## src/rtl/instruction_decode_stage.sv

```systemverilog
// IF/ID pipeline register and decoder: drives register_file read ports from the held
// instruction, registers the EX control word, and inserts one-cycle load-use bubbles.
module instruction_decode_stage #(
    parameter int DATA_WIDTH    = 32,
    parameter int REG_IDX_WIDTH = 5,
    parameter int CNT_WIDTH     = 8
) (
    input  logic                     clock_i,
    input  logic                     reset_i,
    input  logic [DATA_WIDTH-1:0]    instruction_i,
    input  logic                     instruction_valid_i,
    input  logic                     flush_i,
    output logic [REG_IDX_WIDTH-1:0] register_1_read_addr_o,
    output logic [REG_IDX_WIDTH-1:0] register_2_read_addr_o,
    output logic                     register_read_o,
    output logic                     fetch_stall_o,
    output logic                     ex_valid_o,
    output logic [REG_IDX_WIDTH-1:0] ex_dest_addr_o,
    output logic [DATA_WIDTH-1:0]    ex_imm_o,
    output logic [5:0]               ex_opcode_o,
    output logic [5:0]               ex_funct_o,
    output logic                     ex_reg_write_o,
    output logic                     ex_mem_read_o,
    output logic                     ex_mem_write_o,
    output logic                     ex_branch_o,
    output logic                     illegal_pulse_o,
    output logic [CNT_WIDTH-1:0]     illegal_count_o
);

    typedef enum logic [1:0] {
        IDLE  = 2'd0,
        RUN   = 2'd1,
        STALL = 2'd2
    } state_t;

    state_t                   state_r;
    logic [DATA_WIDTH-1:0]    ifid_instr_r;
    logic                     ifid_valid_s;
    logic [5:0]               op_s;
    logic [5:0]               funct_s;
    logic [REG_IDX_WIDTH-1:0] rs_s;
    logic [REG_IDX_WIDTH-1:0] rt_s;
    logic [REG_IDX_WIDTH-1:0] rd_s;
    logic [15:0]              imm16_s;
    logic                     uses_rt_s;
    logic                     hazard_s;
    logic                     issue_s;

    logic                     dec_legal_s;
    logic [REG_IDX_WIDTH-1:0] dec_dest_s;
    logic [DATA_WIDTH-1:0]    dec_imm_s;
    logic                     dec_write_s;
    logic                     dec_mem_read_s;
    logic                     dec_mem_write_s;
    logic                     dec_branch_s;

    function automatic logic [CNT_WIDTH-1:0] sat_inc(input logic [CNT_WIDTH-1:0] value);
        if (value == {CNT_WIDTH{1'b1}}) begin
            sat_inc = value;
        end else begin
            sat_inc = value + {{(CNT_WIDTH-1){1'b0}}, 1'b1};
        end
    endfunction

    assign ifid_valid_s = (state_r != IDLE);
    assign op_s         = ifid_instr_r[31:26];
    assign rs_s         = ifid_instr_r[25:21];
    assign rt_s         = ifid_instr_r[20:16];
    assign rd_s         = ifid_instr_r[15:11];
    assign imm16_s      = ifid_instr_r[15:0];
    assign funct_s      = ifid_instr_r[5:0];

    // rt is only a true source operand for R-type, stores and compare-branches
    assign uses_rt_s = (op_s == 6'h00) | (op_s == 6'h2B) | (op_s == 6'h04) | (op_s == 6'h05);
    assign hazard_s  = ifid_valid_s & ex_valid_o & ex_mem_read_o
                     & (ex_dest_addr_o != {REG_IDX_WIDTH{1'b0}})
                     & ((ex_dest_addr_o == rs_s) | (uses_rt_s & (ex_dest_addr_o == rt_s)));
    assign issue_s   = ifid_valid_s & ~hazard_s & ~flush_i;

    assign fetch_stall_o   = hazard_s & ~flush_i;
    assign register_read_o = issue_s;

    // Read addresses are zeroed while IF/ID is empty
    always_comb begin
        if (ifid_valid_s) begin
            register_1_read_addr_o = rs_s;
            register_2_read_addr_o = rt_s;
        end else begin
            register_1_read_addr_o = {REG_IDX_WIDTH{1'b0}};
            register_2_read_addr_o = {REG_IDX_WIDTH{1'b0}};
        end
    end

    // Opcode decode of the IF/ID instruction into the EX control word
    always_comb begin
        dec_legal_s     = 1'b1;
        dec_dest_s      = {REG_IDX_WIDTH{1'b0}};
        dec_imm_s       = {{(DATA_WIDTH-16){imm16_s[15]}}, imm16_s};
        dec_write_s     = 1'b0;
        dec_mem_read_s  = 1'b0;
        dec_mem_write_s = 1'b0;
        dec_branch_s    = 1'b0;
        case (op_s)
            6'h00: begin
                dec_dest_s  = rd_s;
                dec_write_s = (funct_s != 6'h08);
            end
            6'h08, 6'h09, 6'h0A, 6'h0B: begin
                dec_dest_s  = rt_s;
                dec_write_s = 1'b1;
            end
            6'h0C, 6'h0D, 6'h0E: begin
                dec_dest_s  = rt_s;
                dec_write_s = 1'b1;
                dec_imm_s   = {{(DATA_WIDTH-16){1'b0}}, imm16_s};
            end
            6'h0F: begin
                dec_dest_s  = rt_s;
                dec_write_s = 1'b1;
                dec_imm_s   = {imm16_s, {(DATA_WIDTH-16){1'b0}}};
            end
            6'h23: begin
                dec_dest_s     = rt_s;
                dec_write_s    = 1'b1;
                dec_mem_read_s = 1'b1;
            end
            6'h2B: dec_mem_write_s = 1'b1;
            6'h04, 6'h05: dec_branch_s = 1'b1;
            default: begin
                dec_legal_s = 1'b0;
                dec_imm_s   = {DATA_WIDTH{1'b0}};
            end
        endcase
    end

    // IF/ID register and occupancy state; flush beats hazard beats load
    always_ff @(posedge clock_i or negedge reset_i) begin
        if (!reset_i) begin
            state_r      <= IDLE;
            ifid_instr_r <= {DATA_WIDTH{1'b0}};
        end else if (flush_i) begin
            state_r      <= IDLE;
            ifid_instr_r <= ifid_instr_r;
        end else if (hazard_s) begin
            state_r      <= STALL;
            ifid_instr_r <= ifid_instr_r;
        end else begin
            state_r      <= instruction_valid_i ? RUN : IDLE;
            ifid_instr_r <= instruction_i;
        end
    end

    // EX control word, illegal-opcode pulse and saturating counter
    always_ff @(posedge clock_i or negedge reset_i) begin
        if (!reset_i) begin
            ex_valid_o      <= 1'b0;
            ex_dest_addr_o  <= {REG_IDX_WIDTH{1'b0}};
            ex_imm_o        <= {DATA_WIDTH{1'b0}};
            ex_opcode_o     <= 6'h00;
            ex_funct_o      <= 6'h00;
            ex_reg_write_o  <= 1'b0;
            ex_mem_read_o   <= 1'b0;
            ex_mem_write_o  <= 1'b0;
            ex_branch_o     <= 1'b0;
            illegal_pulse_o <= 1'b0;
            illegal_count_o <= {CNT_WIDTH{1'b0}};
        end else begin
            if (issue_s & dec_legal_s) begin
                ex_valid_o     <= 1'b1;
                ex_dest_addr_o <= dec_dest_s;
                ex_imm_o       <= dec_imm_s;
                ex_opcode_o    <= op_s;
                ex_funct_o     <= funct_s;
                ex_reg_write_o <= dec_write_s & (dec_dest_s != {REG_IDX_WIDTH{1'b0}});
                ex_mem_read_o  <= dec_mem_read_s;
                ex_mem_write_o <= dec_mem_write_s;
                ex_branch_o    <= dec_branch_s;
            end else begin
                ex_valid_o     <= 1'b0;
                ex_dest_addr_o <= {REG_IDX_WIDTH{1'b0}};
                ex_imm_o       <= {DATA_WIDTH{1'b0}};
                ex_opcode_o    <= 6'h00;
                ex_funct_o     <= 6'h00;
                ex_reg_write_o <= 1'b0;
                ex_mem_read_o  <= 1'b0;
                ex_mem_write_o <= 1'b0;
                ex_branch_o    <= 1'b0;
            end
            illegal_pulse_o <= issue_s & ~dec_legal_s;
            illegal_count_o <= (issue_s & ~dec_legal_s) ? sat_inc(illegal_count_o) : illegal_count_o;
        end
    end

endmodule
```

## config.mk

```make
export PLATFORM = asap7
export DESIGN_NAME = instruction_decode_stage
export DESIGN_NICKNAME = d
export VERILOG_FILES = /design/src/rtl/instruction_decode_stage.sv
export SDC_FILE = /design/constraint.sdc
export NUM_CORES = 1
export LEC_CHECK = 0
export BUFFER_PORTS_ARGS = -buffer_cell BUFx4_ASAP7_75t_R
export CORE_MARGIN = 0.75
export CORE_UTILIZATION = 35
export CORNER = BC
export CTS_CLUSTER_DIAMETER = 25
export CTS_CLUSTER_SIZE = 20
export DETAILED_ROUTE_END_ITERATION = 8
export SETUP_SLACK_MARGIN = 50.0
export SLEW_MARGIN = 20
export SYNTH_ARGS = -nofsm -noshare
export SYNTH_HDL_FRONTEND = slang
export SYNTH_SLANG_ARGS = --single-unit
```

## constraint.sdc

```tcl
# times in ps, capacitances in fF
create_clock -name clock_i -period 260 [get_ports clock_i]
set_input_delay 65 -clock clock_i [delete_from_list [all_inputs] [get_ports clock_i]]
set_output_delay 65 -clock clock_i [all_outputs]
set_load 1 [all_outputs]
```

# Word level (Yosys, flattened, before mapping)
# Index checks and enable logic that the tools add are counted.
# op_classes
add_sub_neg	1
mul	0
div_mod_pow	0
magnitude_cmp	0
eq_ne	16
shift	0
muxes	21
n_bitwise	19
reduce_logical	11
# op_table
op	n
32-bit one-hot mux with 3 select lines	1
6-bit by 4-bit == test with 1-bit output (second input constant)	8
32-bit two-way mux	1
9-bit OR reduction	2
5-bit two-way mux	3
13-bit OR reduction	1
6-bit by 3-bit == test with 1-bit output (second input constant)	2
6-bit == test (second input constant)	2
6-bit two-way mux	2
1-bit AND	11
5-bit == test	2
1-bit two-way mux	10
5-bit one-hot mux with 2 select lines	1
5-bit nonzero test	2
8-bit by 1-bit adder with 8-bit output (second input constant)	1
8-bit == test (second input constant)	1
6-bit logical NOT	1
6-bit by 4-bit != test with 1-bit output (second input constant)	1
2-bit two-way mux	2
1-bit inverter	4
1-bit bitwise OR	4
2-bit AND reduction	2
3-bit OR reduction	1
1-bit one-hot mux with 2 select lines	1
other kinds (2)	2
# totals
register_bits	97
latchBits	0
mem_bits_rw	0
romBits	0
input_bits	36
out_inout_bits	75
n_memories	0

# Logic depth before layout (Yosys ltp)
# Gate-level depths: netlist of run 1.
# depth
ltp_word	12
ltp_mapped	10
mapped_depth_nobuf	6

# Worst setup path after synthesis of run 1
# Ideal clock, no wire load.
# synth_path
path_kind	flip-flop to flip-flop
startpoint	register ifid_instr_r[30]
endpoint	register ex_imm_o[15]
setup_ps	15.0
arrival_ps	233.8
required_time_ps	245.0
setup_slack_ps	11.2
path_stages_with_launch	10
path_cell_list	DFFASRHQNx1 > NAND2x1 > AO211x2 > AOI211x1 > OR4x1 > BUFx3 > OR4x1 > BUFx6f > BUFx12f > NOR2x2
# synth_between
elab_chain_len	12
word_cells_on_any_way	29
classes_between	eq/ne (12); mux (3); bitwise (10); reduce/logical (4)
# synth_lines
item	line	rtl
start, declared	37	logic [DATA_WIDTH-1:0] ifid_instr_r;
start signal, assigned	140	ifid_instr_r <= {DATA_WIDTH{1'b0}};
start signal, assigned	143	ifid_instr_r <= ifid_instr_r;
start signal, assigned	146	ifid_instr_r <= ifid_instr_r;
6-bit == test / 6-bit logical NOT (equally long branches)	74, 103	
1-bit bitwise OR (3 in a row)	74	assign uses_rt_s = (op_s == 6'h00) | (op_s == 6'h2B) | (op_s == 6'h04) | (op_s == 6'h05);
1-bit AND	77	& ((ex_dest_addr_o == rs_s) | (uses_rt_s & (ex_dest_addr_o == rt_s)));
1-bit bitwise OR	77	
1-bit AND	77	
1-bit inverter (no line)	n/a	
1-bit AND (2 in a row)	78	assign issue_s = ifid_valid_s & ~hazard_s & ~flush_i;
1-bit AND	168	if (issue_s & dec_legal_s) begin
32-bit two-way mux *	168	
end signal, assigned	158	ex_imm_o <= {DATA_WIDTH{1'b0}};
end signal, assigned	171	ex_imm_o <= dec_imm_s;
end signal, assigned	181	ex_imm_o <= {DATA_WIDTH{1'b0}};
end, declared	19	output logic [DATA_WIDTH-1:0] ex_imm_o,
# Every way passes the cells marked *; elsewhere a longest branch is shown, timed or not.
# A chain may end at the register's enable or synchronous reset.

# Worst setup path after layout of run 1
# layout_path
startpoint	register ex_dest_addr_o[0]
endpoint	output register_read_o
# layout_between
elab_chain_len	7
word_cells_on_any_way	10
classes_between	eq/ne (2); bitwise (7); reduce/logical (1)
# layout_lines
item	line	rtl
start, declared	18	output logic [REG_IDX_WIDTH-1:0] ex_dest_addr_o,
start signal, assigned	157	ex_dest_addr_o <= {REG_IDX_WIDTH{1'b0}};
start signal, assigned	170	ex_dest_addr_o <= dec_dest_s;
start signal, assigned	180	ex_dest_addr_o <= {REG_IDX_WIDTH{1'b0}};
5-bit == test	77	
1-bit AND	77	
1-bit bitwise OR	77	
1-bit AND *	77	
1-bit inverter (no line) *	n/a	
1-bit AND * (2 in a row)	78	
end, declared	15	output logic register_read_o,
# Marked as above.

==> results of run 1 <==
==> layer usage <==
layer,GRT usage,share of wire,vias to the layer above
M5,0.0207,0.033,0
M2,0.165,0.37,2516
M4,0.0331,0.11,50
M3,0.150,0.49,281
M1,-,-,1767
M7,0,0,-
M6,0,0,0
==> critical path, stage by stage, from the launching register on <==
cell and delay, ps:
DFFASRHQNx1 57, XOR2x2 24, OR5x1 40, AO211x2 22, AND3x4 19, BUFx6f 12
==> layout by cell type (no fill, tap or decap), drive strengths merged <==
cell and instances:
OAI21 2, AND2 8, OR4 10, AOI211 2
OAI22 3, NOR2 75, OR3 10, NOR3 3
TIELO 1, AND5 3, XOR2 5, AND4 4
TIEHI 96, OA211 3, BUF 194, AND3 5
NAND2 7, CKINVDC 1, AO21 32, DFFASRHQN 96
OR5 3, AOI21 18, INV 78, AO211 2
OR2 16, XNOR2 10, OA21 6, OA22 4
==> timing repair <==
| item | in CTS | in global routing |
|---|---|---|
| setup buffers | 28 | 15 |
| resized for setup | 133 | 13 |
| pin swaps | 29 | 8 |
| cloned | 5 | 5 |
| setup endpoints to repair | 100 | 109 |
==> registers in the layout (all words and copies together) (netlist names) <==
| signal | count |
|---|---|
| ex_branch_o | 1 |
| ex_dest_addr_o | 5 |
| ex_funct_o | 6 |
| ex_imm_o | 32 |
| ex_mem_read_o | 1 |
| ex_mem_write_o | 1 |
| ex_opcode_o | 5 |
| ex_reg_write_o | 1 |
| ex_valid_o | 1 |
| ifid_instr_r | 32 |
| illegal_count_o | 8 |
| illegal_pulse_o | 1 |
| state_r | 2 |
==> worst paths after layout <==
kind                                      from                end  cells past startpoint
hold / removal                         reset_i        ex_imm_o[4]                      1
max in group asynchronous              reset_i  ex_dest_addr_o[1]                      2
setup reg to reg             ex_dest_addr_o[2]       ex_imm_o[13]                      9
min in group clock_i       instruction_valid_i         state_r[0]                      2
hold reg to reg                ifid_instr_r[7]        ex_imm_o[7]                      1
setup / recovery             ex_dest_addr_o[0]    register_read_o                      5
==> power by group through the flow <==
| stage | Clock [mW] | Sequential (mW) | Combinational (mW) |
|---|---|---|---|
| finish | 0.319 | 0.479 | 0.346 |
| CTS | 0.324 | 0.481 | 0.320 |
| global route | 0.337 | 0.483 | 0.362 |
| floorplan | 0 | 0.482 | 0.173 |
| global placement | 0 | 0.489 | 0.264 |
| detailed placement | 0 | 0.490 | 0.266 |
==> stage by stage <==
stage | util | area (um^2) | instances
floorplan | - | 70.7 | 519
detailed placement | 0.457 | 84.7 | 729
global placement | 0.457 | 84.7 | 729
finish | 0.534 | 98.9 | 797
global route | 0.534 | 98.9 | 797
CTS | 0.521 | 96.4 | 777
==> cells by family after synthesis <==
logic type      count (synthesis)
other cells                     2
compound gates                 72
xor+xnor                       15
flops                          96
buf+inv                        97
simple gates                  142
==> final cells by class <==
class,instances,area (um^2),area share
flip-flops and latches,96,36.4,0.368
multi-input cells,231,28.8,0.291
repair buffers,184,21.3,0.216
tie cells,97,4.24,0.0429
inverters,74,3.37,0.0341
well taps,100,2.92,0.0295
clock buffers,10,1.15,0.0116
clock inverters,5,0.685,0.00693
==> key figures, run 1 <==
Worst setup path
  • Worst R2R Setup Slack: -0.3 ps
  • Crit-path max FO: 4
  • Crit. End Element: output port
  • Startpoint types: register
  • Data required, critical path: 195 ps
  • Worst Path Arrival: 224 ps
  • Critical path type: reg -> out

Power and ir drop
  • Design Power: 1.14 mW
  • Clk network pwr share: 0.279
  • Sw frac: 0.353
  • Worst vdd ir: 3.80 mV
  • Pint: 0.740 mW
  • Switching power: 0.404 mW
  • Combinational Power Share: 0.302
  • LEAKAGE: 54.8 nW
  • Cell Pwr Density: 11600 nW/um^2
  • Flop pwr share: 0.419

STA
  • Fin crit share: 1.11
  • Maximum clock rate: 3470 MHz
  • Final WS setup: -28.5 ps
  • Skew final: 4.23 ps
  • Minimum clock period: 289 ps
  • Fin Hold WS: 23.8 ps
  • Unrepaired setup endpoints after global routing: true
  • Final setup fails: 3
  • Setup TNS: -55.6 ps
  • Max Slew Vio Count: 0
  • Worst Tran Pin Value: 94.2 ps
  • Final Hold Viols: 0
  • Headroom to the max-slew limit: 0.706

Synthesis
  • Dominant cell type by area after synthesis: DFFASRHQNx1
  • Commonest cells post-synth: 96 x DFFASRHQNx1, 72 x INVx1, 64 x NOR2x1
  • Synthesized area: 66.2 um^2
  • Share of Yosys cell area claimed by the top area cell type: 0.550
  • Xor and xnor area share after synthesis: 0.0363
  • Yosys warnings: 1
  • Largest family of logic cells by synthesized area: simple AND/OR/NAND/NOR gates
  • Simple-gate share of the synthesized area: 0.210
  • Most frequent cell after synthesis: DFFASRHQNx1
  • Synth Register Bits: 96
  • Area fraction in compound gates after synthesis: 0.120
  • Ys flop type: DFFASRHQNx1
  • Post-synthesis adder-cell area fraction: 0
  • Synth unique cells: 36
  • Seq/Total Area, Yosys: 0.550
  • Syn Area/Cell: 0.156 um^2
  • Synth top area cells: DFFASRHQNx1 55%, NOR2x1 8.5%, INVx1 4.8%
  • Synth Instances: 424
  • FFs w/ async S/R, synth: 1.00

Outcome
  • Failing checks: setup timing
  • Status: complete, but fails checks

Route
  • Vias after detailed routing: 4614
  • M3 WL: 706 um
  • DRT iter0 DRCs: 83
  • Wl on M2: 528 um
  • M4 wire len: 156 um
  • WL/cell: 1.81 um
  • Final ANT Viol Nets: 0
  • Routed wire length: 1440 um
  • Vias per inst: 5.79
  • DR pass1 iterations: 3
  • DRC Markers: 0

Clock network
  • Cts bufs inserted: 9
  • Hold-fix buffers at CTS: 0
  • CTS sink count: 96
  • CTS tree: built
  • Clock Path Buffers: 2
  • Clock Latency Late Sink: 50 ps
  • Clock transition at path regs: 22 ps
  • CTS H-tree lvls: 3
  • Clk root buf: BUFx4

Floorplan
  • Row cnt: 50
  • Core Box Area: 185 um^2
  • Die area: 233 um^2
  • I/O Pins: 111
  • Initial core utilization: 0.358
  • Vert. Die Dim: 15.3 um
  • Chip width: 15.3 um

GRT
  • Global route overflow: 0
  • Total Routing Usage GR: 0.0752
  • Largest net degree at the start of global routing: 46
  • First-pass GRT wire length: 2180 um
  • Vias in the first global route: 4429

Cells and area
  • Share of cells above drive strength 1: 0.481
  • Fill count: 948
  • Ant diodes: 0
  • Syn-to-layout area delta: 49.3%
  • Nets: 729

Placed design
  • Detailed Place HPWL: 1010 um
  • Routability cong.: 0.563
  • Number of I/O port buffers: 109
  • Place WS: 12.3 ps

Run
  • Maxcap violations: 0

Worst hold path
  • Hold Path Class: in -> async
Note: power is estimated with default switching activity, not from simulation.
==> inputs of run 2 (changes only) <==
- PLACE_DENSITY_LB_ADDON: not set -> 0.05
==> run 2 against run 1 <==
The run still ends with setup timing unresolved. Flip-flop and latch count unchanged. First-iteration DRC count down 1.2%. Hold slack worse by 6.6 ps. Combinational power down 3%. Total power down 2.3%. Global-route usage up 0.24 points. Non-clock buffer count down 2. Die area unchanged.
==> key figures, run 2 (synthesis gave the netlist of run 1 again) <==
Route
  • WL/cell: 1.79 um
  • Final ANT Viol Nets: 0
  • Vias after detailed routing: 4567
  • DRT iter0 DRCs: 82
  • Vias per inst: 5.76
  • DR pass1 iterations: 4
  • Routed wire length: 1420 um
  • DRC Markers: 0

STA
  • Final WS setup: -28.7 ps
  • Skew final: 3.92 ps
  • Fin Hold WS: 17.1 ps
  • Max Slew Vio Count: 0
  • Final setup fails: 33
  • Fin crit share: 1.11
  • Maximum clock rate: 3460 MHz
  • Setup TNS: -224 ps
  • Worst Tran Pin Value: 91.5 ps
  • Headroom to the max-slew limit: 0.714
  • Minimum clock period: 289 ps
  • Final Hold Viols: 0
  • Unrepaired setup endpoints after global routing: true

Clock network
  • Hold-fix buffers at CTS: 0
  • Clock Path Buffers: 2
  • CTS sink count: 96
  • Clock Latency Late Sink: 49 ps
  • CTS H-tree lvls: 3
  • Clk root buf: BUFx4
  • Clock transition at path regs: 21 ps
  • Cts bufs inserted: 9
  • CTS tree: built

Worst setup path
  • Worst r2r src: ex_dest_addr_o[1]
  • Levels on crit path: 6
  • Crit Reg-Reg Endpoint: ex_imm_o[11]
  • Crit. End Element: output port
  • Slowest-stage cell, CP: DFFASRHQNx1
  • Crit-path max FO: 3
  • Critical Path Sink: register_read_o
  • Data required, critical path: 195 ps
  • Crit path max-delay family: simple AND/OR/NAND/NOR gates
  • Path depth of the worst reg2reg path: 10
  • CP cell instances: BUFx3 -> AND5x2 -> OR3x1 -> AO211x2 -> AND3x1 -> BUFx4f
  • Worst R2R Setup Slack: -11 ps
  • Critical path buffers and inverters: 2
  • Worst Path Arrival: 224 ps
  • Slowest stage delay, CP: 47 ps
  • Startpoint types: register
  • Critical path type: reg -> out
  • CP Launch Point: ex_dest_addr_o[1]

Cells and area
  • Syn-to-layout area delta: 48.6%
  • Nets: 725
  • Commonest non-fill, non-tap cell in the layout: BUFx4
  • Share of cells above drive strength 1: 0.478
  • Ant diodes: 0
  • Final std cells w/o fill: 793
  • Largest regs: ex_imm_o x32, ifid_instr_r x32, illegal_count_o x8
  • Commonest non-fill, non-tap cells in the layout: 105 x BUFx4, 96 x DFFASRHQNx1, 96 x TIEHIx1

Floorplan
  • Initial core utilization: 0.358
  • Die area: 233 um^2
  • I/O Pins: 111
  • Row cnt: 50
  • Chip width: 15.3 um
  • Core Box Area: 185 um^2
  • Vert. Die Dim: 15.3 um

Outcome
  • Failing checks: setup timing
  • Status: complete, but fails checks

GRT
  • Vias in the first global route: 4391
  • Global route overflow: 0
  • Largest net degree at the start of global routing: 45
  • Total Routing Usage GR: 0.0776
  • First-pass GRT wire length: 2220 um

Placed design
  • Number of I/O port buffers: 109
  • Routability cong.: 0.574
  • Detailed Place HPWL: 982 um
  • Place WS: 6.16 ps
  • Placed Cells incl. Taps: 729

Power and ir drop
  • Cell Pwr Density: 11400 nW/um^2
  • LEAKAGE: 54.7 nW
  • Worst vdd ir: 3.11 mV

Worst hold path
  • Hold Path Class: in -> async

Run
  • Maxcap violations: 0
-- run 2: how the worst min path moves through the flow --
stage / startpoint / endpoint / slack, ps / depth (start not counted)
CTS: reset_i / ifid_instr_r[23] / 18 / 1
floorplan: ifid_instr_r[10] / ex_imm_o[10] / 45 / 1
finish: reset_i / ifid_instr_r[23] / 17 / 1
global placement: ifid_instr_r[6] / ex_imm_o[6] / 46 / 1
global route: reset_i / ifid_instr_r[23] / 15 / 1
detailed placement: ifid_instr_r[6] / ex_imm_o[6] / 47 / 1
-- run 2: per-layer routing --
metal	vias up	GRT usage	wire length [um]
M1	1757	-	-
M2	2525	0.173	548
M3	218	0.153	698
M4	67	0.0234	107
M5	0	0.0316	63
M6	0	0	0
M7	-	0	0
-- run 2: what timing repair did --
| action | CTS | global route |
|---|---|---|
| cloned | 6 | 0 |
| resized for setup | 78 | 79 |
| setup buffers | 27 | 16 |
| pin swaps | 21 | 19 |
| setup endpoints to repair | 105 | 111 |
| endpoints found under the hold margin | 0 | 0 |
-- run 2: area by class of cell --
type                    instances  area (um^2)
inverters                      74         3.41
clock buffers                  10         1.09
tie cells                      97         4.24
repair buffers                182         21.6
well taps                     100         2.92
flip-flops and latches         96         36.4
multi-input cells             229         28.3
fillers                       991         86.8
clock inverters                 5        0.394
-- run 2: through the flow --
stage	total power, mW	util	instance area, um^2
floorplan	0.655	-	70.7
global placement	0.755	0.458	84.8
detailed placement	0.756	0.458	84.8
CTS	1.09	0.506	93.7
global route	1.16	0.531	98.4
finish	1.12	0.531	98.4
-- run 2: where the power goes --
| group | total (mW) | switching (mW) | leakage, nW | internal (mW) |
|---|---|---|---|---|
| Sequential | 0.479 | 0.0571 | 10.2 | 0.422 |
| Combinational | 0.336 | 0.147 | 43.3 | 0.189 |
| Clock | 0.303 | 0.191 | 1.11 | 0.112 |
-- run 2: worst register-to-register path, stage delays in order, from the launching register on --
cell and delay [ps]:
DFFASRHQNx1 47, BUFx3 19, AND5x2 31, OR3x1 17, AOI211x1 14, BUFx3 19
BUFx6f 12, OR4x1 26, OR4x1 35, BUFx10 24, NOR2x2 13
==> inputs of run 3 (changes only) <==
- PLACE_DENSITY: not set -> 0.63
- PLACE_DENSITY_LB_ADDON: 0.05 -> not set
- clock period: 260 -> 302 ps (I/O delays scaled with it)
==> run 3 against run 2 <==
Count of clock-buffer cells in the layout up 3. Clock skew down 0.33 ps. Sequential power down 14%. Die area unchanged. Routed wire length down 6.9%. Via count down 5.0%. Clock power down 8.9%. Total power down 17%. Register-to-register slack better by 48 ps. Critical path depth down 1. The flow now finishes without violations.
==> key figures, run 3 (synthesis gave the netlist of run 1 again) <==
GRT
  • Largest net degree at the start of global routing: 97
  • Total Routing Usage GR: 0.0706
  • Global route overflow: 0
  • First-pass GRT wire length: 2070 um
  • Vias in the first global route: 4197

Power and ir drop
  • Pint: 0.620 mW
  • Sw frac: 0.333
  • Combinational Power Share: 0.261
  • Cell Pwr Density: 10300 nW/um^2
  • Switching power: 0.310 mW
  • Worst vdd ir: 3.17 mV
  • Flop pwr share: 0.443
  • Clk network pwr share: 0.297
  • LEAKAGE: 45.2 nW

Placed design
  • Routability cong.: 0.544
  • Detailed Place HPWL: 942 um
  • Placed inst area: 83.4 um^2
  • Number of I/O port buffers: 109
  • Place WS: 27.9 ps

STA
  • Final WS setup: 6.65 ps
  • Unrepaired setup endpoints after global routing: true
  • Headroom to the max-slew limit: 0.391
  • Minimum clock period: 295 ps
  • Max Slew Vio Count: 0
  • Fin crit share: 0.978
  • Final setup fails: 0
  • Maximum clock rate: 3390 MHz
  • Skew final: 3.58 ps
  • Worst Tran Pin Value: 195 ps
  • Final Hold Viols: 0

Worst setup path
  • Critical path type: reg -> out
  • Worst r2r src: ifid_instr_r[27]
  • Crit-path max FO: 4
  • Crit. End Element: output port
  • Startpoint types: register
  • CP Launch Point: ex_dest_addr_o[4]
  • Worst Path Arrival: 220 ps
  • Data required, critical path: 227 ps

Floorplan
  • Die area: 233 um^2
  • Core Box Area: 185 um^2
  • Vert. Die Dim: 15.3 um
  • Row cnt: 50
  • Initial core utilization: 0.358
  • I/O Pins: 111
  • Chip width: 15.3 um

Cells and area
  • Commonest non-fill, non-tap cell in the layout: BUFx4
  • Finished layout cell area: 90.1 um^2
  • Share of cells above drive strength 1: 0.387
  • Fill count: 964
  • Nets: 691
  • Post-layout util: 0.486
  • Commonest non-fill, non-tap cells in the layout: 116 x BUFx4, 96 x DFFASRHQNx1, 96 x TIEHIx1
  • Ant diodes: 0
  • Largest regs: ex_imm_o x32, ifid_instr_r x32, illegal_count_o x8
  • Syn-to-layout area delta: 36.0%

Route
  • Routed wire length: 1320 um
  • DRT iter0 DRCs: 88
  • WL/cell: 1.74 um
  • DR pass1 iterations: 3
  • Vias per inst: 5.72
  • Vias after detailed routing: 4339
  • Final ANT Viol Nets: 0
  • DRC Markers: 0

Worst hold path
  • Hold Path Class: in -> reg
  • Worst hold start: instruction_valid_i

Run
  • Maxcap violations: 0

Clock network
  • Hold-fix buffers at CTS: 0
  • CTS H-tree lvls: 3
  • CTS tree: built
  • Clock Latency Late Sink: 49 ps
  • Clk root buf: BUFx4
  • Clock transition at path regs: 20 ps
  • CTS sink count: 96
  • Clock Path Buffers: 2
  • Cts bufs inserted: 9

Outcome
  • Status: finished clean
run 3: cell types whose count changed in the layout (fill, tap and decap cells not counted), sizes merged:
| cell | previous run | this run |
|---|---|---|
| INV | 79 | 76 |
| BUF | 192 | 161 |
run 3: stage by stage:
step | instances | total power, mW | hold WS (ps) | TNS [ps]
6_report | 759 | 0.930 | 40.9 | 0
5_1_grt | 759 | 0.963 | 36.9 | -0.571
4_1_cts | 751 | 0.924 | 38.5 | 0
3_5_place_dp | 717 | 0.644 | 46.5 | 0
3_3_place_gp | 717 | 0.641 | 46.4 | 0
2_1_floorplan | 519 | 0.562 | 45.0 | 0
run 3: cell type report:
cell class | instances | area [um^2] | share of cell area
multi-input combinational | 229 | 25.8 | 0.287
tie | 97 | 4.24 | 0.0471
inverter | 74 | 3.31 | 0.0367
clock inverter | 2 | 0.160 | 0.00178
sequential | 96 | 36.4 | 0.404
clock buffer | 13 | 1.52 | 0.0168
timing repair buffer | 148 | 15.7 | 0.174
tap | 100 | 2.92 | 0.0324
run 3: final timing paths:
| path | to | slack, ps | cells after the start |
|---|---|---|---|
| min in group asynchronous | ex_funct_o[4] | 54 | 1 |
| max in group asynchronous | ex_reg_write_o | 196 | 1 |
| setup / recovery | register_read_o | 7 | 5 |
| hold / removal | state_r[0] | 41 | 2 |
| setup reg to reg | ex_imm_o[13] | 36 | 10 |
| hold reg to reg | ex_imm_o[7] | 43 | 1 |
run 3: metal layers:
layer	vias to the layer above	track usage	wire length [um]
M7	-	0	0
M6	0	0	0
M5	0	0.0257	51
M4	60	0.0207	118
M3	232	0.137	640
M2	2358	0.164	509
M1	1689	-	-
run 3: what timing repair did:
action	4_1_cts	5_1_grt
endpoints found under the setup margin	24	54
gates resized for setup	13	38
pin swaps	9	9
setup buffers	17	7
cloned	2	1
run 3: critical path, cell delays in order (launching register included):
cell and delay [ps]:
DFFASRHQNx1 56, XOR2x2 25, OR5x1 37, AO211x2 22, AND3x1 16, BUFx4f 14
run 3: power by group through the flow:
| stage | logic, mW | registers (mW) | clock network (mW) |
|---|---|---|---|
| CTS | 0.233 | 0.410 | 0.281 |
| detailed placement | 0.220 | 0.424 | 0 |
| floorplan | 0.147 | 0.415 | 0 |
| global placement | 0.219 | 0.423 | 0 |
| finish | 0.242 | 0.412 | 0.276 |
| global route | 0.254 | 0.415 | 0.293 |
